===== src/rtl/axis2fib_txctrl_gen_if.sv =====
// User-side AXI4-Stream TX bus feeding axis2fib_txctrl_gen.
// master drives the beat, slave (the controller) returns tready.
interface axis2fib_txctrl_gen_if #(
    parameter int DATA_WIDTH = 64,
    parameter int KEEP_WIDTH = DATA_WIDTH / 8
);
    logic [DATA_WIDTH-1:0] tx_axis_mac_tdata;
    logic [KEEP_WIDTH-1:0] tx_axis_mac_tkeep;
    logic                  tx_axis_mac_tvalid;
    logic                  tx_axis_mac_tlast;
    logic                  tx_axis_mac_tuser;
    logic                  tx_axis_mac_tready;

    modport master (
        output tx_axis_mac_tdata, tx_axis_mac_tkeep, tx_axis_mac_tvalid,
               tx_axis_mac_tlast, tx_axis_mac_tuser,
        input  tx_axis_mac_tready
    );

    modport slave (
        input  tx_axis_mac_tdata, tx_axis_mac_tkeep, tx_axis_mac_tvalid,
               tx_axis_mac_tlast, tx_axis_mac_tuser,
        output tx_axis_mac_tready
    );
endinterface


===== src/rtl/axis2fib_txctrl_gen.sv =====
// TX ingress controller: AXI4-Stream frames -> bridge TX data FIFO plus one wbcnt word per frame.
// Optional per-frame statistics output enabled by defining AXIS2FIB_TXSTATS_EN.
module axis2fib_txctrl_gen #(
    parameter int DATA_WIDTH = 64,
    parameter int KEEP_WIDTH = DATA_WIDTH / 8,
    parameter int BCNT_WIDTH = 32,
    parameter int DATA_PTR   = 8,
    parameter int DATA_DEPTH = 512,
    parameter int MAX_BYTES  = 1518
) (
    input  logic                  tx_mac_aclk,
    input  logic                  reset,
    axis2fib_txctrl_gen_if.slave  axis,
    output logic [DATA_WIDTH-1:0] wr2_txdata_fifo,
    output logic                  txdata_wrreq,
    input  logic                  txdata_wrfull,
    input  logic [DATA_PTR:0]     txdata_wrusedw,
    output logic [BCNT_WIDTH-1:0] wr2_txwbcnt_fifo,
    output logic                  txwbcnt_wrreq,
    input  logic                  txwbcnt_wrfull,
    output logic                  bcnt_oversize,
    output logic [31:0]           tx_statistics_vector,
    output logic                  tx_statistics_valid
);
    localparam int MAX_BEATS = (MAX_BYTES + KEEP_WIDTH - 1) / KEEP_WIDTH;
    localparam int BEAT_W    = $clog2(MAX_BEATS + 1);
    localparam int POP_W     = $clog2(KEEP_WIDTH + 1);
    // Room for a whole worst-case frame plus 2 words of wrusedw lag.
    localparam logic [31:0] SPACE_LIMIT = 32'(DATA_DEPTH - MAX_BEATS - 2);

    localparam logic [3:0] S_IDLE    = 4'b0001;
    localparam logic [3:0] S_DATA    = 4'b0010;
    localparam logic [3:0] S_DISCARD = 4'b0100;
    localparam logic [3:0] S_BCNT    = 4'b1000;

    logic [3:0]            state;
    logic                  tready;
    logic [15:0]           bcnt;
    logic [BEAT_W-1:0]     beat_cnt;
    logic                  err_flag;
    logic                  ovs_flag;

    logic                  accept;
    logic [KEEP_WIDTH-1:0] keep;
    logic [POP_W-1:0]      keep_pop;
    logic                  keep_bad;
    logic                  space_ok;
    logic                  at_limit;
    logic                  wbcnt_fire;
    logic [BCNT_WIDTH-1:0] bcnt_word;

    assign axis.tx_axis_mac_tready = tready;
    assign accept   = tready & axis.tx_axis_mac_tvalid;
    assign space_ok = !txdata_wrfull && (32'(txdata_wrusedw) <= SPACE_LIMIT);
    assign at_limit = (beat_cnt == BEAT_W'(MAX_BEATS));
    // Second BCNT cycle (wrreq already high) is the one that leaves the state.
    assign wbcnt_fire = (state == S_BCNT) && !txwbcnt_wrreq && !txwbcnt_wrfull;

    always_comb begin
        keep     = axis.tx_axis_mac_tkeep;
        keep_pop = '0;
        for (int i = 0; i < KEEP_WIDTH; i++) begin
            keep_pop = keep_pop + POP_W'(keep[i]);
        end
        // Legal tkeep is 2^n-1 with n>0, and all-ones unless on the last beat.
        keep_bad = (keep == '0) || ((keep & (keep + KEEP_WIDTH'(1))) != '0) ||
                   (!axis.tx_axis_mac_tlast && (keep != '1));
    end

    always_comb begin
        bcnt_word                 = '0;
        bcnt_word[BCNT_WIDTH-1]   = err_flag;
        bcnt_word[BCNT_WIDTH-2]   = ovs_flag;
        bcnt_word[15:0]           = bcnt;
    end

    always_ff @(posedge tx_mac_aclk) begin
        if (reset) begin
            state            <= S_IDLE;
            tready           <= 1'b0;
            bcnt             <= '0;
            beat_cnt         <= '0;
            err_flag         <= 1'b0;
            ovs_flag         <= 1'b0;
            wr2_txdata_fifo  <= '0;
            txdata_wrreq     <= 1'b0;
            wr2_txwbcnt_fifo <= '0;
            txwbcnt_wrreq    <= 1'b0;
            bcnt_oversize    <= 1'b0;
        end else begin
            txdata_wrreq  <= 1'b0;
            txwbcnt_wrreq <= 1'b0;
            case (state)
                S_IDLE: begin
                    if (space_ok) begin
                        state  <= S_DATA;
                        tready <= 1'b1;
                    end
                end
                S_DATA: begin
                    if (accept) begin
                        if (axis.tx_axis_mac_tuser || keep_bad) begin
                            err_flag <= 1'b1;
                        end
                        if (at_limit) begin
                            ovs_flag      <= 1'b1;
                            bcnt_oversize <= 1'b1;
                        end else begin
                            wr2_txdata_fifo <= axis.tx_axis_mac_tdata;
                            txdata_wrreq    <= 1'b1;
                            bcnt            <= bcnt + 16'(keep_pop);
                            beat_cnt        <= beat_cnt + BEAT_W'(1);
                        end
                        if (axis.tx_axis_mac_tlast) begin
                            state  <= S_BCNT;
                            tready <= 1'b0;
                        end else if (at_limit) begin
                            state <= S_DISCARD;
                        end
                    end
                end
                S_DISCARD: begin
                    if (accept) begin
                        if (axis.tx_axis_mac_tuser) begin
                            err_flag <= 1'b1;
                        end
                        if (axis.tx_axis_mac_tlast) begin
                            state  <= S_BCNT;
                            tready <= 1'b0;
                        end
                    end
                end
                S_BCNT: begin
                    if (txwbcnt_wrreq) begin
                        if (space_ok) begin
                            state  <= S_DATA;
                            tready <= 1'b1;
                        end else begin
                            state <= S_IDLE;
                        end
                    end else if (wbcnt_fire) begin
                        wr2_txwbcnt_fifo <= bcnt_word;
                        txwbcnt_wrreq    <= 1'b1;
                        bcnt             <= '0;
                        beat_cnt         <= '0;
                        err_flag         <= 1'b0;
                        ovs_flag         <= 1'b0;
                    end
                end
                default: begin
                    state  <= S_IDLE;
                    tready <= 1'b0;
                end
            endcase
        end
    end

`ifdef AXIS2FIB_TXSTATS_EN
    logic [7:0] frame_cnt;

    always_ff @(posedge tx_mac_aclk) begin
        if (reset) begin
            frame_cnt            <= '0;
            tx_statistics_vector <= '0;
            tx_statistics_valid  <= 1'b0;
        end else begin
            tx_statistics_valid <= 1'b0;
            if (wbcnt_fire) begin
                tx_statistics_vector <= {err_flag, ovs_flag, 6'b0, frame_cnt, bcnt};
                tx_statistics_valid  <= 1'b1;
                frame_cnt            <= frame_cnt + 8'd1;
            end
        end
    end
`else
    assign tx_statistics_vector = '0;
    assign tx_statistics_valid  = 1'b0;
`endif
endmodule


===== src/flat_wrapper.sv =====
// flat-port wrapper written by rule: the top's interface ports become plain ports
module axis2fib_txctrl_gen_flat 
#(
    parameter int DATA_WIDTH = 64,
    parameter int KEEP_WIDTH = DATA_WIDTH / 8,
    parameter int BCNT_WIDTH = 32,
    parameter int DATA_PTR   = 8,
    parameter int DATA_DEPTH = 512,
    parameter int MAX_BYTES  = 1518
)
  (tx_mac_aclk, reset, wr2_txdata_fifo, txdata_wrreq, txdata_wrfull, txdata_wrusedw, wr2_txwbcnt_fifo, txwbcnt_wrreq, txwbcnt_wrfull, bcnt_oversize, tx_statistics_vector, tx_statistics_valid, axis_tx_axis_mac_tdata, axis_tx_axis_mac_tkeep, axis_tx_axis_mac_tvalid, axis_tx_axis_mac_tlast, axis_tx_axis_mac_tuser, axis_tx_axis_mac_tready);
  axis2fib_txctrl_gen_if #(.DATA_WIDTH(DATA_WIDTH), .KEEP_WIDTH(KEEP_WIDTH)) axis_i ();
  input  logic tx_mac_aclk;
  input  logic reset;
  output logic [DATA_WIDTH-1:0] wr2_txdata_fifo;
  output logic txdata_wrreq;
  input  logic txdata_wrfull;
  input  logic [DATA_PTR:0] txdata_wrusedw;
  output logic [BCNT_WIDTH-1:0] wr2_txwbcnt_fifo;
  output logic txwbcnt_wrreq;
  input  logic txwbcnt_wrfull;
  output logic bcnt_oversize;
  output logic [31:0] tx_statistics_vector;
  output logic tx_statistics_valid;
  input wire logic [$bits(axis_i.tx_axis_mac_tdata)-1:0] axis_tx_axis_mac_tdata;
  input wire logic [$bits(axis_i.tx_axis_mac_tkeep)-1:0] axis_tx_axis_mac_tkeep;
  input wire logic [$bits(axis_i.tx_axis_mac_tvalid)-1:0] axis_tx_axis_mac_tvalid;
  input wire logic [$bits(axis_i.tx_axis_mac_tlast)-1:0] axis_tx_axis_mac_tlast;
  input wire logic [$bits(axis_i.tx_axis_mac_tuser)-1:0] axis_tx_axis_mac_tuser;
  output wire logic [$bits(axis_i.tx_axis_mac_tready)-1:0] axis_tx_axis_mac_tready;
  assign axis_i.tx_axis_mac_tdata = axis_tx_axis_mac_tdata;
  assign axis_i.tx_axis_mac_tkeep = axis_tx_axis_mac_tkeep;
  assign axis_i.tx_axis_mac_tvalid = axis_tx_axis_mac_tvalid;
  assign axis_i.tx_axis_mac_tlast = axis_tx_axis_mac_tlast;
  assign axis_i.tx_axis_mac_tuser = axis_tx_axis_mac_tuser;
  assign axis_tx_axis_mac_tready = axis_i.tx_axis_mac_tready;
  axis2fib_txctrl_gen #(.DATA_WIDTH(DATA_WIDTH), .KEEP_WIDTH(KEEP_WIDTH), .BCNT_WIDTH(BCNT_WIDTH), .DATA_PTR(DATA_PTR), .DATA_DEPTH(DATA_DEPTH), .MAX_BYTES(MAX_BYTES)) u_core (.tx_mac_aclk(tx_mac_aclk), .reset(reset), .axis(axis_i), .wr2_txdata_fifo(wr2_txdata_fifo), .txdata_wrreq(txdata_wrreq), .txdata_wrfull(txdata_wrfull), .txdata_wrusedw(txdata_wrusedw), .wr2_txwbcnt_fifo(wr2_txwbcnt_fifo), .txwbcnt_wrreq(txwbcnt_wrreq), .txwbcnt_wrfull(txwbcnt_wrfull), .bcnt_oversize(bcnt_oversize), .tx_statistics_vector(tx_statistics_vector), .tx_statistics_valid(tx_statistics_valid));
endmodule

===== config.mk =====
export PLATFORM = ihp-sg13g2
export DESIGN_NAME = axis2fib_txctrl_gen_flat
export DESIGN_NICKNAME = d
export VERILOG_FILES = /design/src/rtl/axis2fib_txctrl_gen_if.sv /design/src/rtl/axis2fib_txctrl_gen.sv /design/src/flat_wrapper.sv
export SDC_FILE = /design/constraint.sdc
export NUM_CORES = 1
export LEC_CHECK = 0
export ABC_CLOCK_PERIOD_IN_PS = 2300
export BUFFER_PORTS_ARGS = -buffer_cell sg13g2_buf_2
export CAP_MARGIN = 10
export CORE_MARGIN = 17
export CORE_UTILIZATION = 45
export DETAILED_ROUTE_END_ITERATION = 6
export PLACE_DENSITY_LB_ADDON = 0.3
export SYNTH_ARGS = -nofsm -noshare
export SYNTH_HDL_FRONTEND = slang
export SYNTH_SLANG_ARGS = --single-unit

===== constraint.sdc =====
create_clock -name tx_mac_aclk -period 2.3 [get_ports tx_mac_aclk]
set_input_delay 0 -clock tx_mac_aclk [delete_from_list [all_inputs] [get_ports tx_mac_aclk]]
set_output_delay 0 -clock tx_mac_aclk [all_outputs]
set_load 0.01 [all_outputs]

===== ihp-sg13g2_excerpts/config.mk =====
# Some lines of ihp-sg13g2/config.mk
# A value set with ?= is a default, which the design's own settings replace.
export DONT_USE_CELLS += \
sg13g2_lgcp_1 \
sg13g2_sighold \
sg13g2_slgcp_1 \
sg13g2_dfrbp_2
export IO_PLACER_V ?= Metal2
export IO_PLACER_H ?= Metal3
export CORE_MARGIN ?= 17.5
export PLACE_DENSITY ?= 0.65
export MIN_ROUTING_LAYER    ?= Metal2
export MAX_ROUTING_LAYER    ?= Metal5

===== ihp-sg13g2_excerpts/tech.lef =====
# Some lines of ihp-sg13g2/lef/sg13g2_tech.lef
LAYER Metal2
  TYPE ROUTING ;
  DIRECTION VERTICAL ;
  PITCH 0.48 ;
  WIDTH 0.20 ;
END Metal2
LAYER Metal3
  TYPE ROUTING ;
  DIRECTION HORIZONTAL ;
  PITCH 0.42 ;
  WIDTH 0.20 ;
END Metal3
LAYER Metal4
  TYPE ROUTING ;
  DIRECTION VERTICAL ;
  PITCH 0.48 ;
  WIDTH 0.20 ;
END Metal4
LAYER Metal5
  TYPE ROUTING ;
  DIRECTION HORIZONTAL ;
  PITCH 0.42 ;
  WIDTH 0.20 ;
END Metal5
# Some lines of ihp-sg13g2/lef/sg13g2_stdcell.lef
SITE CoreSite
  CLASS CORE ;
  SIZE 0.48 BY 3.78 ;
END CoreSite

===== ihp-sg13g2_excerpts/setRC.tcl =====
# Some lines of ihp-sg13g2/setRC.tcl
# Resistance in kohm and capacitance in pF, per um of wire. Final timing uses extracted values instead.
set_layer_rc -layer Metal2 -resistance 2.53519E-03 -capacitance 1.69121E-04
set_layer_rc -layer Metal3 -resistance 1.54329E-03 -capacitance 1.82832E-04
set_layer_rc -layer Metal4 -resistance 6.31424E-04 -capacitance 1.66454E-04
set_layer_rc -layer Metal5 -resistance 6.84051E-04 -capacitance 8.57431E-05
set_wire_rc -signal -resistance 2.07259E-03 -capacitance 1.73072E-04
set_wire_rc -clock -resistance 2.48603E-03 -capacitance 1.44812E-04

===== ihp-sg13g2_excerpts/cells.lib =====
/* An excerpt, not the whole library; the values are those that the flow read. Cells: for some kinds
   of gate, the type with the most instances after synthesis of the first run. It also covers part
   of the worst setup path after synthesis of the first run. Some of that path's arcs have their
   delay table, with only the index points near the path's slews and loads. Of an arc's conditions,
   only those that set its delay on the path are kept. Further tables are examples, with their first
   few index points only. Everything else is left out. */
/* ihp-sg13g2/lib/sg13g2_stdcell_typ_1p20V_25C.lib */
library (sg13g2_stdcell_typ_1p20V_25C) {
  delay_model : table_lookup;
  capacitive_load_unit (1,pf);
  leakage_power_unit : "1pW";
  time_unit : "1ns";
  voltage_unit : "1V";
  input_threshold_pct_fall : 50;
  input_threshold_pct_rise : 50;
  nom_temperature : 25;
  nom_voltage : 1.2;
  output_threshold_pct_fall : 50;
  output_threshold_pct_rise : 50;
  slew_lower_threshold_pct_fall : 20;
  slew_lower_threshold_pct_rise : 20;
  slew_upper_threshold_pct_fall : 80;
  slew_upper_threshold_pct_rise : 80;
  operating_conditions (sg13g2_stdcell_typ_1p20V_25C) {
    process : 1;
    temperature : 25;
    voltage : 1.2;
  }
  lu_table_template (TIMING_DELAY_7x7ds1) {
    variable_1 : input_net_transition;
    variable_2 : total_output_net_capacitance;
  }
  power_lut_template (passive_POWER_7x1ds1) {
    variable_1 : input_transition_time;
  }
  cell (sg13g2_a21oi_1) {
    area : 9.072;
    cell_leakage_power : 114.477;
    pin (Y) {
      direction : "output";
      function : "!((A1*A2)+B1)";
      max_capacitance : 0.3;
      timing () {
        related_pin : "B1";
        timing_sense : negative_unate;
        timing_type : combinational;
        when : "(A1 * !A2)";
        cell_rise (TIMING_DELAY_7x7ds1) {
          index_1 ("0.0966, 0.174");
          index_2 ("0.001, 0.0234, 0.039");
          values ( \
            "0.0714742, 0.213119, 0.303945", \
            "0.0880628, 0.246723, 0.338496" \
          );
        }
      }
    }
    pin (A1) {
      direction : "input";
      capacitance : 0.00301392;
    }
    pin (A2) {
      direction : "input";
      capacitance : 0.00304949;
    }
    pin (B1) {
      direction : "input";
      capacitance : 0.00287829;
    }
  }
  cell (sg13g2_buf_1) {
    area : 7.2576;
    cell_leakage_power : 110.317;
    pin (X) {
      direction : "output";
      function : "A";
      max_capacitance : 0.3;
    }
    pin (A) {
      direction : "input";
      capacitance : 0.00226339;
    }
  }
  cell (sg13g2_buf_2) {
    area : 9.072;
    pin (X) {
      direction : "output";
      function : "A";
      max_capacitance : 0.6;
      timing () {
        related_pin : "A";
        timing_sense : positive_unate;
        timing_type : combinational;
        cell_fall (TIMING_DELAY_7x7ds1) {
          index_1 ("0.0186, 0.0966, 0.174");
          index_2 ("0.001, 0.0468");
          values ( \
            "0.0610477, 0.122568", \
            "0.0973287, 0.160149", \
            "0.121182, 0.185907" \
          );
        }
      }
    }
    pin (A) {
      direction : "input";
      capacitance : 0.00261926;
    }
  }
  cell (sg13g2_dfrbpq_1) {
    area : 48.9888;
    cell_leakage_power : 510.516;
    pin (Q) {
      direction : "output";
      function : "IQ";
      max_capacitance : 0.3;
      timing () {
        related_pin : "CLK";
        timing_sense : non_unate;
        timing_type : rising_edge;
        cell_rise (TIMING_DELAY_7x7ds1) {
          index_1 ("0.0186, 0.0966");
          index_2 ("0.001, 0.0234");
          values ( \
            "0.156312, 0.221556", \
            "0.193883, 0.259702" \
          );
        }
      }
    }
    pin (CLK) {
      direction : "input";
      capacitance : 0.00276968;
      internal_power () {
        rise_power (passive_POWER_7x1ds1) {
          index_1 ("0.0186, 0.0966");
          values ( \
            "0.0110468, 0.0106605" \
          );
        }
      }
    }
    pin (D) {
      direction : "input";
      capacitance : 0.00141962;
    }
    pin (RESET_B) {
      direction : "input";
      capacitance : 0.00508666;
    }
    ff (IQ,IQN) {
      clear : "RESET_B'";
      clocked_on : "CLK";
      next_state : "D";
    }
  }
  cell (sg13g2_inv_1) {
    area : 5.4432;
    pin (Y) {
      direction : "output";
      function : "!(A)";
      max_capacitance : 0.3;
      timing () {
        related_pin : "A";
        timing_sense : negative_unate;
        timing_type : combinational;
        cell_fall (TIMING_DELAY_7x7ds1) {
          index_1 ("0.0186, 0.0966, 0.174");
          index_2 ("0.001, 0.0234, 0.039");
          values ( \
            "0.0198838, 0.0721482, 0.106608", \
            "0.0396842, 0.11785, 0.155482", \
            "0.0504068, 0.151895, 0.196172" \
          );
        }
      }
    }
    pin (A) {
      direction : "input";
      capacitance : 0.00286745;
    }
  }
  cell (sg13g2_mux2_1) {
    area : 18.144;
    pin (X) {
      direction : "output";
      function : "(!S*A0)+(S*A1)";
      max_capacitance : 0.3;
      timing () {
        related_pin : "S";
        timing_sense : negative_unate;
        timing_type : combinational;
        when : "(A0 * !A1)";
        cell_fall (TIMING_DELAY_7x7ds1) {
          index_1 ("0.0186, 0.0966");
          index_2 ("0.001, 0.0234, 0.039");
          values ( \
            "0.138607, 0.204684, 0.240811", \
            "0.171992, 0.237997, 0.274246" \
          );
        }
      }
    }
    pin (A0) {
      direction : "input";
      capacitance : 0.00278055;
    }
    pin (A1) {
      direction : "input";
      capacitance : 0.00288461;
    }
    pin (S) {
      direction : "input";
      capacitance : 0.00505031;
    }
  }
  cell (sg13g2_nand2_1) {
    area : 7.2576;
    cell_leakage_power : 81.2456;
    pin (Y) {
      direction : "output";
      function : "!(A*B)";
      max_capacitance : 0.3;
    }
    pin (A) {
      direction : "input";
      capacitance : 0.00288593;
    }
    pin (B) {
      direction : "input";
      capacitance : 0.00297812;
    }
  }
  cell (sg13g2_nand4_1) {
    area : 10.8864;
    pin (Y) {
      direction : "output";
      function : "!(A*B*C*D)";
      max_capacitance : 0.3;
      timing () {
        related_pin : "D";
        timing_sense : negative_unate;
        timing_type : combinational;
        cell_fall (TIMING_DELAY_7x7ds1) {
          index_1 ("0.0966, 0.174");
          index_2 ("0.001, 0.0234");
          values ( \
            "0.108794, 0.289985", \
            "0.1265, 0.313436" \
          );
        }
      }
    }
    pin (A) {
      direction : "input";
      capacitance : 0.00287103;
    }
    pin (B) {
      direction : "input";
      capacitance : 0.00301034;
    }
    pin (C) {
      direction : "input";
      capacitance : 0.00302907;
    }
    pin (D) {
      direction : "input";
      capacitance : 0.00299934;
    }
  }
  cell (sg13g2_o21ai_1) {
    area : 9.072;
    pin (Y) {
      direction : "output";
      function : "!((A1+A2)*B1)";
      max_capacitance : 0.3;
      timing () {
        related_pin : "A1";
        timing_sense : negative_unate;
        timing_type : combinational;
        cell_fall (TIMING_DELAY_7x7ds1) {
          index_1 ("0.0186, 0.0966, 0.174");
          index_2 ("0.001, 0.0234");
          values ( \
            "0.0463427, 0.141384", \
            "0.0732122, 0.176555", \
            "0.089886, 0.206298" \
          );
        }
      }
    }
    pin (A1) {
      direction : "input";
      capacitance : 0.00337155;
    }
    pin (A2) {
      direction : "input";
      capacitance : 0.0033406;
    }
    pin (B1) {
      direction : "input";
      capacitance : 0.00320963;
    }
  }
}

* Word level (Yosys, flattened, before mapping)
Cells that the tools add are included. W data, S select, Z words.
Operators by class: reductions and logical operators 26, multiplexer cells 36, bitwise gates (word level) 7, order comparisons 1, add/sub/neg operators 10, shift operators 0, div/mod/pow operators 0, eq/ne operators 20, $mul 0
Operators by type and width (count):
- $mux W16 | 4
- $mux W8 | 4
- $pmux W16 S2 | 1
- $mux W4 | 7
- $add A4 B1 Y4 | 6
- $ne A2 B1 Y1 const B | 9
- $add A16 B4 Y16 | 1
- $add A8 B1 Y8 const B | 2
- $pmux W4 S4 | 1
- $pmux W8 S2 | 1
- $mux W1 | 14
- $reduce_and A3 Y1 | 4
- $reduce_and A5 Y1 | 2
- $le A9 B9 Y1 const B | 1
- $and A8 B8 Y8 | 1
- $eq A8 B8 Y1 const B | 1
- $logic_not A8 Y1 | 1
- $ne A2 B2 Y1 const B | 4
- $ne A8 B8 Y1 const B | 1
- $reduce_bool A8 Y1 | 1
- $reduce_and A7 Y1 | 1
- $pmux W1 S3 | 2
- $reduce_and A6 Y1 | 1
- $reduce_or A3 Y1 | 2
- 16 further kinds | 28
Word-level totals: memory bits (writable) 0, word-level logic and storage cells 111, bits in latches 0, input bits 88, ROM bits 0, output and inout port bits 133, memories 0, bits in registers 116

* Logic depth before layout (Yosys ltp)
Gate-level depths: netlist of the first run.
word-level depth 11, gate-level depth with buffers 12, mapped depth without buffers 9

* Worst setup path before layout of the first run
OpenSTA, ideal clock, no wires.
path type register to register, start register u_core.state[3], end register u_core.bcnt[12], data arrival time 1.377 ns, clock period less this slack 1.499 ns, setup time 0.122 ns, path buffers 1, cell stages (with the launch flop) 11, setup slack 0.801 ns, data required time 2.178 ns, cells stage by stage dfrbpq_1 > inv_1 > nor3_1 > nand2b_1 > a21oi_2 > nand4_1 > a21oi_1 > o21ai_1 > buf_2 > a21oi_1 > mux2_1
On the way: word-level cells in the longest chain between the ends 5, elaborated cells between the ends (all ways) 11, those cells by class eq/ne: 6; mux: 1; reduce/logical: 4
RTL lines:
- from (decl) | RTL line axis2fib_txctrl_gen.sv:36 | logic [3:0] state;
- from (signal assigned) | RTL line axis2fib_txctrl_gen.sv:79 | state <= S_IDLE;
- from (signal assigned) | RTL line axis2fib_txctrl_gen.sv:96 | state <= S_DATA;
- from (signal assigned) | RTL line axis2fib_txctrl_gen.sv:115 | state <= S_BCNT;
- $eq A4 B4 Y1 | RTL line axis2fib_txctrl_gen.sv:57, axis2fib_txctrl_gen.sv:93
- $logic_and A1 B1 Y1 (2 in series) | RTL line axis2fib_txctrl_gen.sv:57 | assign wbcnt_fire = (state == S_BCNT) && !txwbcnt_wrreq && !txwbcnt_wrfull;
- $ne A2 B1 Y1 (no line)
- $reduce_and A5 Y1 (no line)
- to (signal assigned) | RTL line axis2fib_txctrl_gen.sv:111 | bcnt <= bcnt + 16'(keep_pop);
- to (decl) | RTL line axis2fib_txctrl_gen.sv:38 | logic [15:0] bcnt;
Parallel ways exist; a longest one is shown, timed or not. A chain may end at the register's enable or synchronous reset.

* Worst setup path after layout of the first run
start register u_core.beat_cnt[4], end register u_core.wr2_txdata_fifo[39]
On the way: word-level cells in the longest chain between the ends 3
RTL lines:
- from (decl) | RTL line axis2fib_txctrl_gen.sv:39 | logic [BEAT_W-1:0] beat_cnt;
- from (signal assigned) | RTL line axis2fib_txctrl_gen.sv:112 | beat_cnt <= beat_cnt + BEAT_W'(1);
- $eq A8 B8 Y1 | RTL line axis2fib_txctrl_gen.sv:55 | assign at_limit = (beat_cnt == BEAT_W'(MAX_BEATS));
- $not A1 Y1 (no line)
- $reduce_and A3 Y1 (no line)
- to (signal assigned) | RTL line axis2fib_txctrl_gen.sv:109 | wr2_txdata_fifo <= axis.tx_axis_mac_tdata;
- to (decl) | RTL line axis2fib_txctrl_gen.sv:14 | output logic [DATA_WIDTH-1:0] wr2_txdata_fifo,
No other way between the ends.

* Cells and area after synthesis of the first run, for the excerpt's cell types
Cells by type:
- nand2_1 | count 191, total area 1386.2 um2
- dfrbpq_1 | count 116, total area 5682.7 um2
- a21oi_1 | count 112, total area 1016.1 um2
- buf_1 | count 85, total area 616.9 um2
- o21ai_1 | count 21, total area 190.5 um2
- inv_1 | count 19, total area 103.4 um2
- nand4_1 | count 9, total area 98.0 um2
- mux2_1 | count 7, total area 127.0 um2
- buf_2 | count 4, total area 36.3 um2
- types not in the excerpt (27) | count 177, total area 1879.5 um2
- total | count 741, total area 11136.6 um2

* Slew, load and delay along the worst setup path after synthesis of the first run
OpenSTA, ideal clock, no wires.
Start of the path: path type register to register, clock arrival at the launching flip-flop 0.0000 ns
Arc by arc:
- dfrbpq_1 | timing arc CLK to Q, edges rise to rise, slew at the input 0.0000 ns, load 0.0113 pF, arc delay 0.1774 ns
- inv_1 | timing arc A to Y, edges rise to fall, slew at the input 0.0568 ns, load 0.0116 pF, arc delay 0.0604 ns
- nor3_1 | timing arc B to Y, edges fall to rise, slew at the input 0.0481 ns, load 0.0088 pF, arc delay 0.1508 ns
- nand2b_1 | timing arc B to Y, edges rise to fall, slew at the input 0.1509 ns, load 0.0086 pF, arc delay 0.1113 ns
- a21oi_2 | timing arc A1 to Y, edges fall to rise, slew at the input 0.0765 ns, load 0.0309 pF, arc delay 0.1533 ns
- nand4_1 | timing arc D to Y, edges rise to fall, slew at the input 0.1547 ns, load 0.0111 pF, arc delay 0.2056 ns
- a21oi_1 | timing arc B1 to Y, edges fall to rise, slew at the input 0.1619 ns, load 0.0035 pF, arc delay 0.1026 ns
- o21ai_1 | timing arc A1 to Y, edges rise to fall, slew at the input 0.0794 ns, load 0.0026 pF, arc delay 0.0744 ns
- buf_2 | timing arc A to X, edges fall to fall, slew at the input 0.0418 ns, load 0.0182 pF, arc delay 0.0952 ns
- a21oi_1 | timing arc A1 to Y, edges fall to rise, slew at the input 0.0413 ns, load 0.0051 pF, arc delay 0.0789 ns
- mux2_1 | timing arc S to X, edges rise to fall, slew at the input 0.0827 ns, load 0.0014 pF, arc delay 0.1673 ns
At the end point: data arrival time 1.3773 ns, data required time 2.1783 ns, setup slack 0.8010 ns

==> results of run 1 <==
worst max-delay path, delay by kind of cell (launching register included):
kind,cells,cell delay (ns)
AOI/OAI and AO/OA,2,0.21
buffers and inverters,3,0.52
DFF,1,0.20
and+or+nand+nor,5,0.83
logic make-up after synthesis:
group / count (synthesis) / synth area share [%]
other cells: 2 / 0.130
flops: 116 / 51.0
buf+inv: 119 / 8.59
xor+xnor: 15 / 1.96
mux: 8 / 1.32
compound gates: 153 / 13.2
simple gates: 328 / 23.8
Yosys cell counts (2+ instances only):
library cell / n / area share [%]
nand3b_1: 3 / 0.34
mux2_1: 7 / 1.1
or3_1: 6 / 0.68
buf_4: 9 / 1.2
and3_1: 2 / 0.23
nand4_1: 9 / 0.88
nor4_1: 5 / 0.49
nor2b_1: 4 / 0.33
buf_2: 4 / 0.33
a22oi_1: 6 / 0.58
xnor2_1: 8 / 1.0
inv_1: 19 / 0.93
a21o_1: 4 / 0.46
buf_1: 85 / 5.5
a21oi_1: 112 / 9.1
a21oi_2: 3 / 0.39
a221oi_1: 6 / 0.78
and2_1: 17 / 1.4
nand2b_1: 13 / 1.1
nor3_1: 8 / 0.65
or2_1: 2 / 0.16
or4_1: 3 / 0.39
nand2_1: 191 / 12
nor2_1: 40 / 2.6
nand3_1: 23 / 1.9
o21ai_1: 21 / 1.7
xor2_1: 7 / 0.91
dfrbpq_1: 116 / 51
state kept, by name, indices dropped and copies added, names as in the netlist:
signal,cells
u_core.txwbcnt_wrreq,1
u_core.bcnt_oversize,1
u_core.axis.tx_axis_mac_tready,1
u_core.txdata_wrreq,1
u_core.ovs_flag,1
u_core.state,4
u_core.bcnt,16
u_core.wr2_txwbcnt_fifo,18
u_core.err_flag,1
u_core.wr2_txdata_fifo,64
u_core.beat_cnt,8
worst paths after layout:
check	end	start	slack, ns
worst min register to register	u_core.ovs_flag	u_core.ovs_flag	0.29
worst max-delay path	u_core.wr2_txdata_fifo[39]	u_core.beat_cnt[4]	0.39
worst max register to register	u_core.wr2_txdata_fifo[39]	u_core.beat_cnt[4]	0.39
worst min-delay path	u_core.state[1]	txdata_wrusedw[8]	0.05
layout make-up:
| cell class | instances | area [um^2] |
|---|---|---|
| sequential | 116 | 5680 |
| clock buffer | 49 | 1500 |
| fill | 1197 | 8170 |
| tie | 163 | 1180 |
| multi-input combinational | 504 | 4480 |
| clock inverter | 12 | 65.3 |
| timing repair buffer | 299 | 3130 |
| inverter | 19 | 103 |
power by group through the flow:
stage	Sequential, mW	Combinational (mW)	Clock (mW)
after floorplan	2.77	0.181	0
final	2.76	0.325	2.88
after CTS	2.76	0.310	2.91
after global routing	2.76	0.359	3.02
after global placement	2.78	0.234	0
after detailed placement	2.78	0.235	0
per-stage QoR:
step           area, um^2  util [%]  total power [mW]
2_1_floorplan       12300         -              2.96
3_3_place_gp        13400      55.2              3.01
3_5_place_dp        13400      55.2              3.01
4_1_cts             16200      66.4              5.97
5_1_grt             16200      66.4              6.14
6_report            16200      66.4              5.96
routing by layer:
layer / up-vias / track usage (%)
Metal4: 0 / 0.304
Metal3: 167 / 14.3
Metal2: 2640 / 26.7
Metal1: 3178 / -
Metal5: - / 0
==> qor.yml, run 1 <==
status: "complete, but fails checks"
failed_checks: "max-fanout violations"
clock_skew_ns: 0.00484
die_h_um: 191
hold_depth: 6
drcViolationCount: 0
dieArea_um2: 36600
port_buffers: 173
nNetsFinal: 1240
final-instance-count-excl-fill: 1162
hp-class: "in -> reg"
place_inst: 1030
initial_core_util_pct: 45.8
p_clk_share_pct: 48.3
wl_metal2_mm: 15.3
wl_metal3_mm: 10.7
maxSlewHeadroom_pct: 81.9
drv_cap: 0
drtIter0Drc: 329
p_seq_share_pct: 46.3
syn_to_final_growth_pct: 45.0
setup_viol: 0
ant_nets: 0
worstSetupStartpointType: "register"
tightest_slew_ns: 0.455
cts.path.max_buffers: 3
leakage_nw: 626
fp.coreArea_um2: 24300
crit_type: "reg -> reg"
wl_metal4_mm: 1.07
ys_seq_area_share_pct: 51.0
r2r_cells: 10
syn_area_per_cell_um2: 15.0
synth.ff_latch_count: 116
routedWlPerCell_um: 23.3
dominantRegCellSynth: "dfrbpq_1"
clkLatencyLatePin_ns: 0.36
preCtsSetupSlack_ns: 0.371
grt_pass1_wl_mm: 41.8
grt_max_degree: 17
vias: 5985
hold_viol: 0
cp_slowest_cell: "nor4_1"
htreeDepth: 5
cts_setup_buffers: 0
grt.overflow.total: 0
clkTransAtPathRegs_ns: 0.02
swShare_pct: 16.4
synth.cell_area_um2: 11100
timing.fmax_ghz: 0.524
critPathArrivalTime_ns: 2.14
grt_usage_pct: 9.97
globalplace.congestion: 0.600
path_cells: "nand3_1 -> nor4_1 -> or3_1 -> a21oi_2 -> buf_1 -> nand2_1 -> buf_1 -> buf_1 -> nand2_1 -> a21oi_1"
cts_tree: "built"
drt-pass1-iter-count: 4
maxUsedRoutingLayer: "Metal4"
drv_fanout: 1
min_period_ns: 1.91
p_int_mw: 4.98
cts_root_buf: "buf_8"
layout_common_cells: "nand2_1 (191), buf_2 (174), dfrbpq_1 (116), tiehi (116), a21oi_1 (112)"
hold_buffers: 71
finalMaxSlewViolations: 0
mostFrequentLayoutCell: "nand2_1"
post_cts_resized: 0
n_antenna_cell: 0
cts_sinks: 116
max-vdd-ir-drop_uv: 8980
finalSetupTns_ns: 0
power_density_nw_per_um2: 369
antenna_found_initial: 0
period_share_pct: 83.0
vias_per_cell: 5.15
setup_slack_ns: 0.392
die_width_um: 191
rows: 41
cp.required_ns: 2.53
io-pin-count: 221
tapCellCount: 0
cpPeakStageDelay_ns: 0.30
hold_ws_ns: 0.0452
crit_path_end_kind: "register"
numCtsBuffers: 49
yosys_warnings: 1
grt_pass1_vias: 6128
routed_wirelength_mm: 27.0
synth_cells: 741
path_common_cell: "buf_1"
rsz0062_at_grt: "no"
drive_gt1_share_pct: 19.7
ys_types: 36
p_sw_mw: 0.979
place_hpwl_mm: 19.7
comb_power_share_pct: 5.5
crit_fanout: 8
No activity file was read; power rests on OpenSTA's default activity.
==> inputs of run 2 (changes only) <==
--- a/config.mk
+++ b/config.mk
@@ -5,7 +5,7 @@
 export SDC_FILE = /design/constraint.sdc
 export NUM_CORES = 1
 export LEC_CHECK = 0
-export ABC_CLOCK_PERIOD_IN_PS = 2300
+export ABC_CLOCK_PERIOD_IN_PS = 1600
 export BUFFER_PORTS_ARGS = -buffer_cell sg13g2_buf_2
 export CAP_MARGIN = 10
 export CORE_MARGIN = 17
==> constraint.sdc (replaced) <==
create_clock -name tx_mac_aclk -period 1.6 [get_ports tx_mac_aclk]
set_input_delay 0 -clock tx_mac_aclk [delete_from_list [all_inputs] [get_ports tx_mac_aclk]]
set_output_delay 0 -clock tx_mac_aclk [all_outputs]
set_load 0.01 [all_outputs]
==> run 2 against run 1 <==
Effect of this change: the run still ends with max-fanout violations unresolved; highest routed layer unchanged; total power is 44% higher; flip-flop and latch count stayed put; count of clock-buffer cells in the layout did not move; design area grew 1.9%; first-iteration DRC count is 1.2% lower; clock skew is 0.0084 ns higher; setup slack got worse by 0.30 ns; routed wire length is 2.3% higher; non-clock buffer count up 34; register-to-register slack worse by 0.30 ns.
==> qor.yml, run 2 (synthesis results as in run 1) <==
leakage_nw: 612  # -2.3%
worstSetupStartpointType: "register"
stdcell_area_um2: 16500  # +1.9%
nNetsFinal: 1274  # +2.7%
vias: 6159  # +2.9%
power_density_nw_per_um2: 522  # +42%
hp-class: "in -> reg"
cp_slowest_cell: "dfrbpq_2"
fp.coreArea_um2: 24300  # unchanged
largest_register_ffs: 64  # unchanged
multi_input_area_um2: 4510  # +0.49%
tapCellCount: 0  # unchanged
grt_max_degree: 17  # unchanged
grt.overflow.total: 0  # unchanged
cpPeakStageDelay_ns: 0.20  # -0.10 ns
comb_power_share_pct: 5.8  # +0.3 points
port_buffers: 173  # unchanged
routedWlPerCell_um: 23.1  # -0.65%
min_period_ns: 1.51  # -0.395 ns
cts_root_buf: "buf_8"
layout_common_cells: "nand2_1 (190), buf_2 (185), tiehi (116)"
timing.fmax_ghz: 0.661  # +26%
cts_sinks: 116  # unchanged
setup_slack_ns: 0.0872  # -0.305 ns
num-fill-cells: 1167  # -2.5%
finalSetupTns_ns: 0  # unchanged
p_sw_mw: 1.42  # +46%
drcViolationCount: 0  # unchanged
critPathArrivalTime_ns: 1.77  # -0.37 ns
swShare_pct: 16.6  # +0.14 points
utilization_pct: 67.7  # +1.3 points
dpl_cell_area_um2: 13700  # +2.1%
drv_cap: 0  # unchanged
cts_tree: "built"
ant_nets: 0  # unchanged
grt_usage_pct: 10.4  # +0.40 points
mostFrequentLayoutCell: "nand2_1"
cp.required_ns: 1.85  # -0.68 ns
drt-pass1-iter-count: 5  # +1
max-vdd-ir-drop_uv: 19800  # +120%
crit_type: "reg -> reg"
finalPower_mw: 8.60  # +44%
grt_pass1_wl_mm: 43.8  # +4.8%
htreeDepth: 5  # unchanged
routed_wirelength_mm: 27.7  # +2.3%
status: "complete, but fails checks"
p_int_mw: 7.18  # +44%
rsz0062_at_grt: "yes"
p_seq_share_pct: 46.1  # -0.2 points
r2r_cells: 9  # -1
rows: 41  # unchanged
cts.path.max_buffers: 3  # unchanged
largest_register: "u_core.wr2_txdata_fifo"
io-pin-count: 221  # unchanged
failed_checks: "max-fanout violations"
initial_core_util_pct: 45.8  # unchanged
die_h_um: 191  # unchanged
dieArea_um2: 36600  # unchanged
maxSlewHeadroom_pct: 87.2  # +5.3 points
path_cells: "inv_2 -> nand2_1 -> or3_1 -> a21oi_2 -> nand4_1 -> nor3_1 -> a21oi_2 -> a21oi_1 -> mux2_1"
drv_fanout: 1  # unchanged
preCtsSetupSlack_ns: -0.0560  # -0.427 ns
die_width_um: 191  # unchanged
hold_depth: 4  # -2
n_antenna_cell: 0  # unchanged
crit_path_end_kind: "register"
drive_gt1_share_pct: 20.8  # +1.1 points
clkTransAtPathRegs_ns: 0.02  # about the same
tightest_slew_ns: 0.321  # -0.134 ns
crit_fanout: 6  # -2
top_regs: "u_core.wr2_txdata_fifo: 64 flops, u_core.wr2_txwbcnt_fifo: 18 flops, u_core.bcnt: 16 flops"
hold_ws_ns: 0.00978  # -0.0354 ns
period_share_pct: 94.6  # +12 points
clkLatencyLatePin_ns: 0.37  # about the same
clock_skew_ns: 0.0132  # +0.00838 ns
grt_pass1_vias: 6455  # +5.3%
hold_viol: 0  # unchanged
drtIter0Drc: 325  # -1.2%
p_clk_share_pct: 48.2  # about the same
numCtsBuffers: 49  # unchanged
seq_area_um2: 5680  # about the same
path_common_cell: "a21oi_2"
final-instance-count-excl-fill: 1196  # +2.9%
globalplace.congestion: 0.613  # +2.2%
finalMaxSlewViolations: 0  # unchanged
syn_to_final_growth_pct: 47.8
vias_per_cell: 5.15  # about the same
antenna_found_initial: 0  # unchanged
place_inst: 1063  # +3.2%
setup_viol: 0  # unchanged
place_hpwl_mm: 20.2  # +2.4%
-- run 2: metal layers --
layer,GRT usage [%],vias up,wire [um]
Metal1,-,3242,-
Metal2,28.0,2749,15600
Metal3,14.8,168,11000
Metal4,0.219,0,1110
Metal5,0,-,0
-- run 2: timing repair --
item                                   CTS  global route
resized for setup                        0             7
setup endpoints to repair                3            74
pin swaps                                1             5
gates cloned                             0             0
setup buffers                            0             2
hold buffers                            70             0
endpoints found under the hold margin   82             0
-- run 2: final timing paths --
| check | start | end | slack, ns |
|---|---|---|---|
| worst max-delay path | u_core.state[3] | u_core.bcnt[8] | 0.09 |
| worst min-delay path | axis_tx_axis_mac_tuser | u_core.err_flag | 0.01 |
| worst max register to register | u_core.state[3] | u_core.bcnt[8] | 0.09 |
| worst min register to register | u_core.bcnt_oversize | u_core.bcnt_oversize | 0.29 |
-- run 2: worst max-delay path: cells and delay by family, from the launching register on --
family,cells,cell delay (ns)
flip-flops,1,0.20
AND/OR/NAND/NOR,4,0.59
AO/OA/AOI/OAI,3,0.37
multiplexers,1,0.18
buffers and inverters,1,0.05
-- run 2: final cells by class --
cell class	instances	share of cell area [%]
Sequential cell	116	34.5
Tie cell	163	7.19
Clock inverter	12	0.397
Multi-Input combinational cell	504	27.4
Timing Repair Buffer	333	20.8
Clock buffer	49	9.14
Inverter	19	0.639
-- run 2: power groups by stage --
stage | Clock [mW] | Combinational [mW] | Sequential [mW]
4_1_cts | 4.19 | 0.473 | 3.96
3_3_place_gp | 0 | 0.359 | 3.99
3_5_place_dp | 0 | 0.363 | 3.99
2_1_floorplan | 0 | 0.261 | 3.99
5_1_grt | 4.35 | 0.546 | 3.96
6_report | 4.14 | 0.495 | 3.96
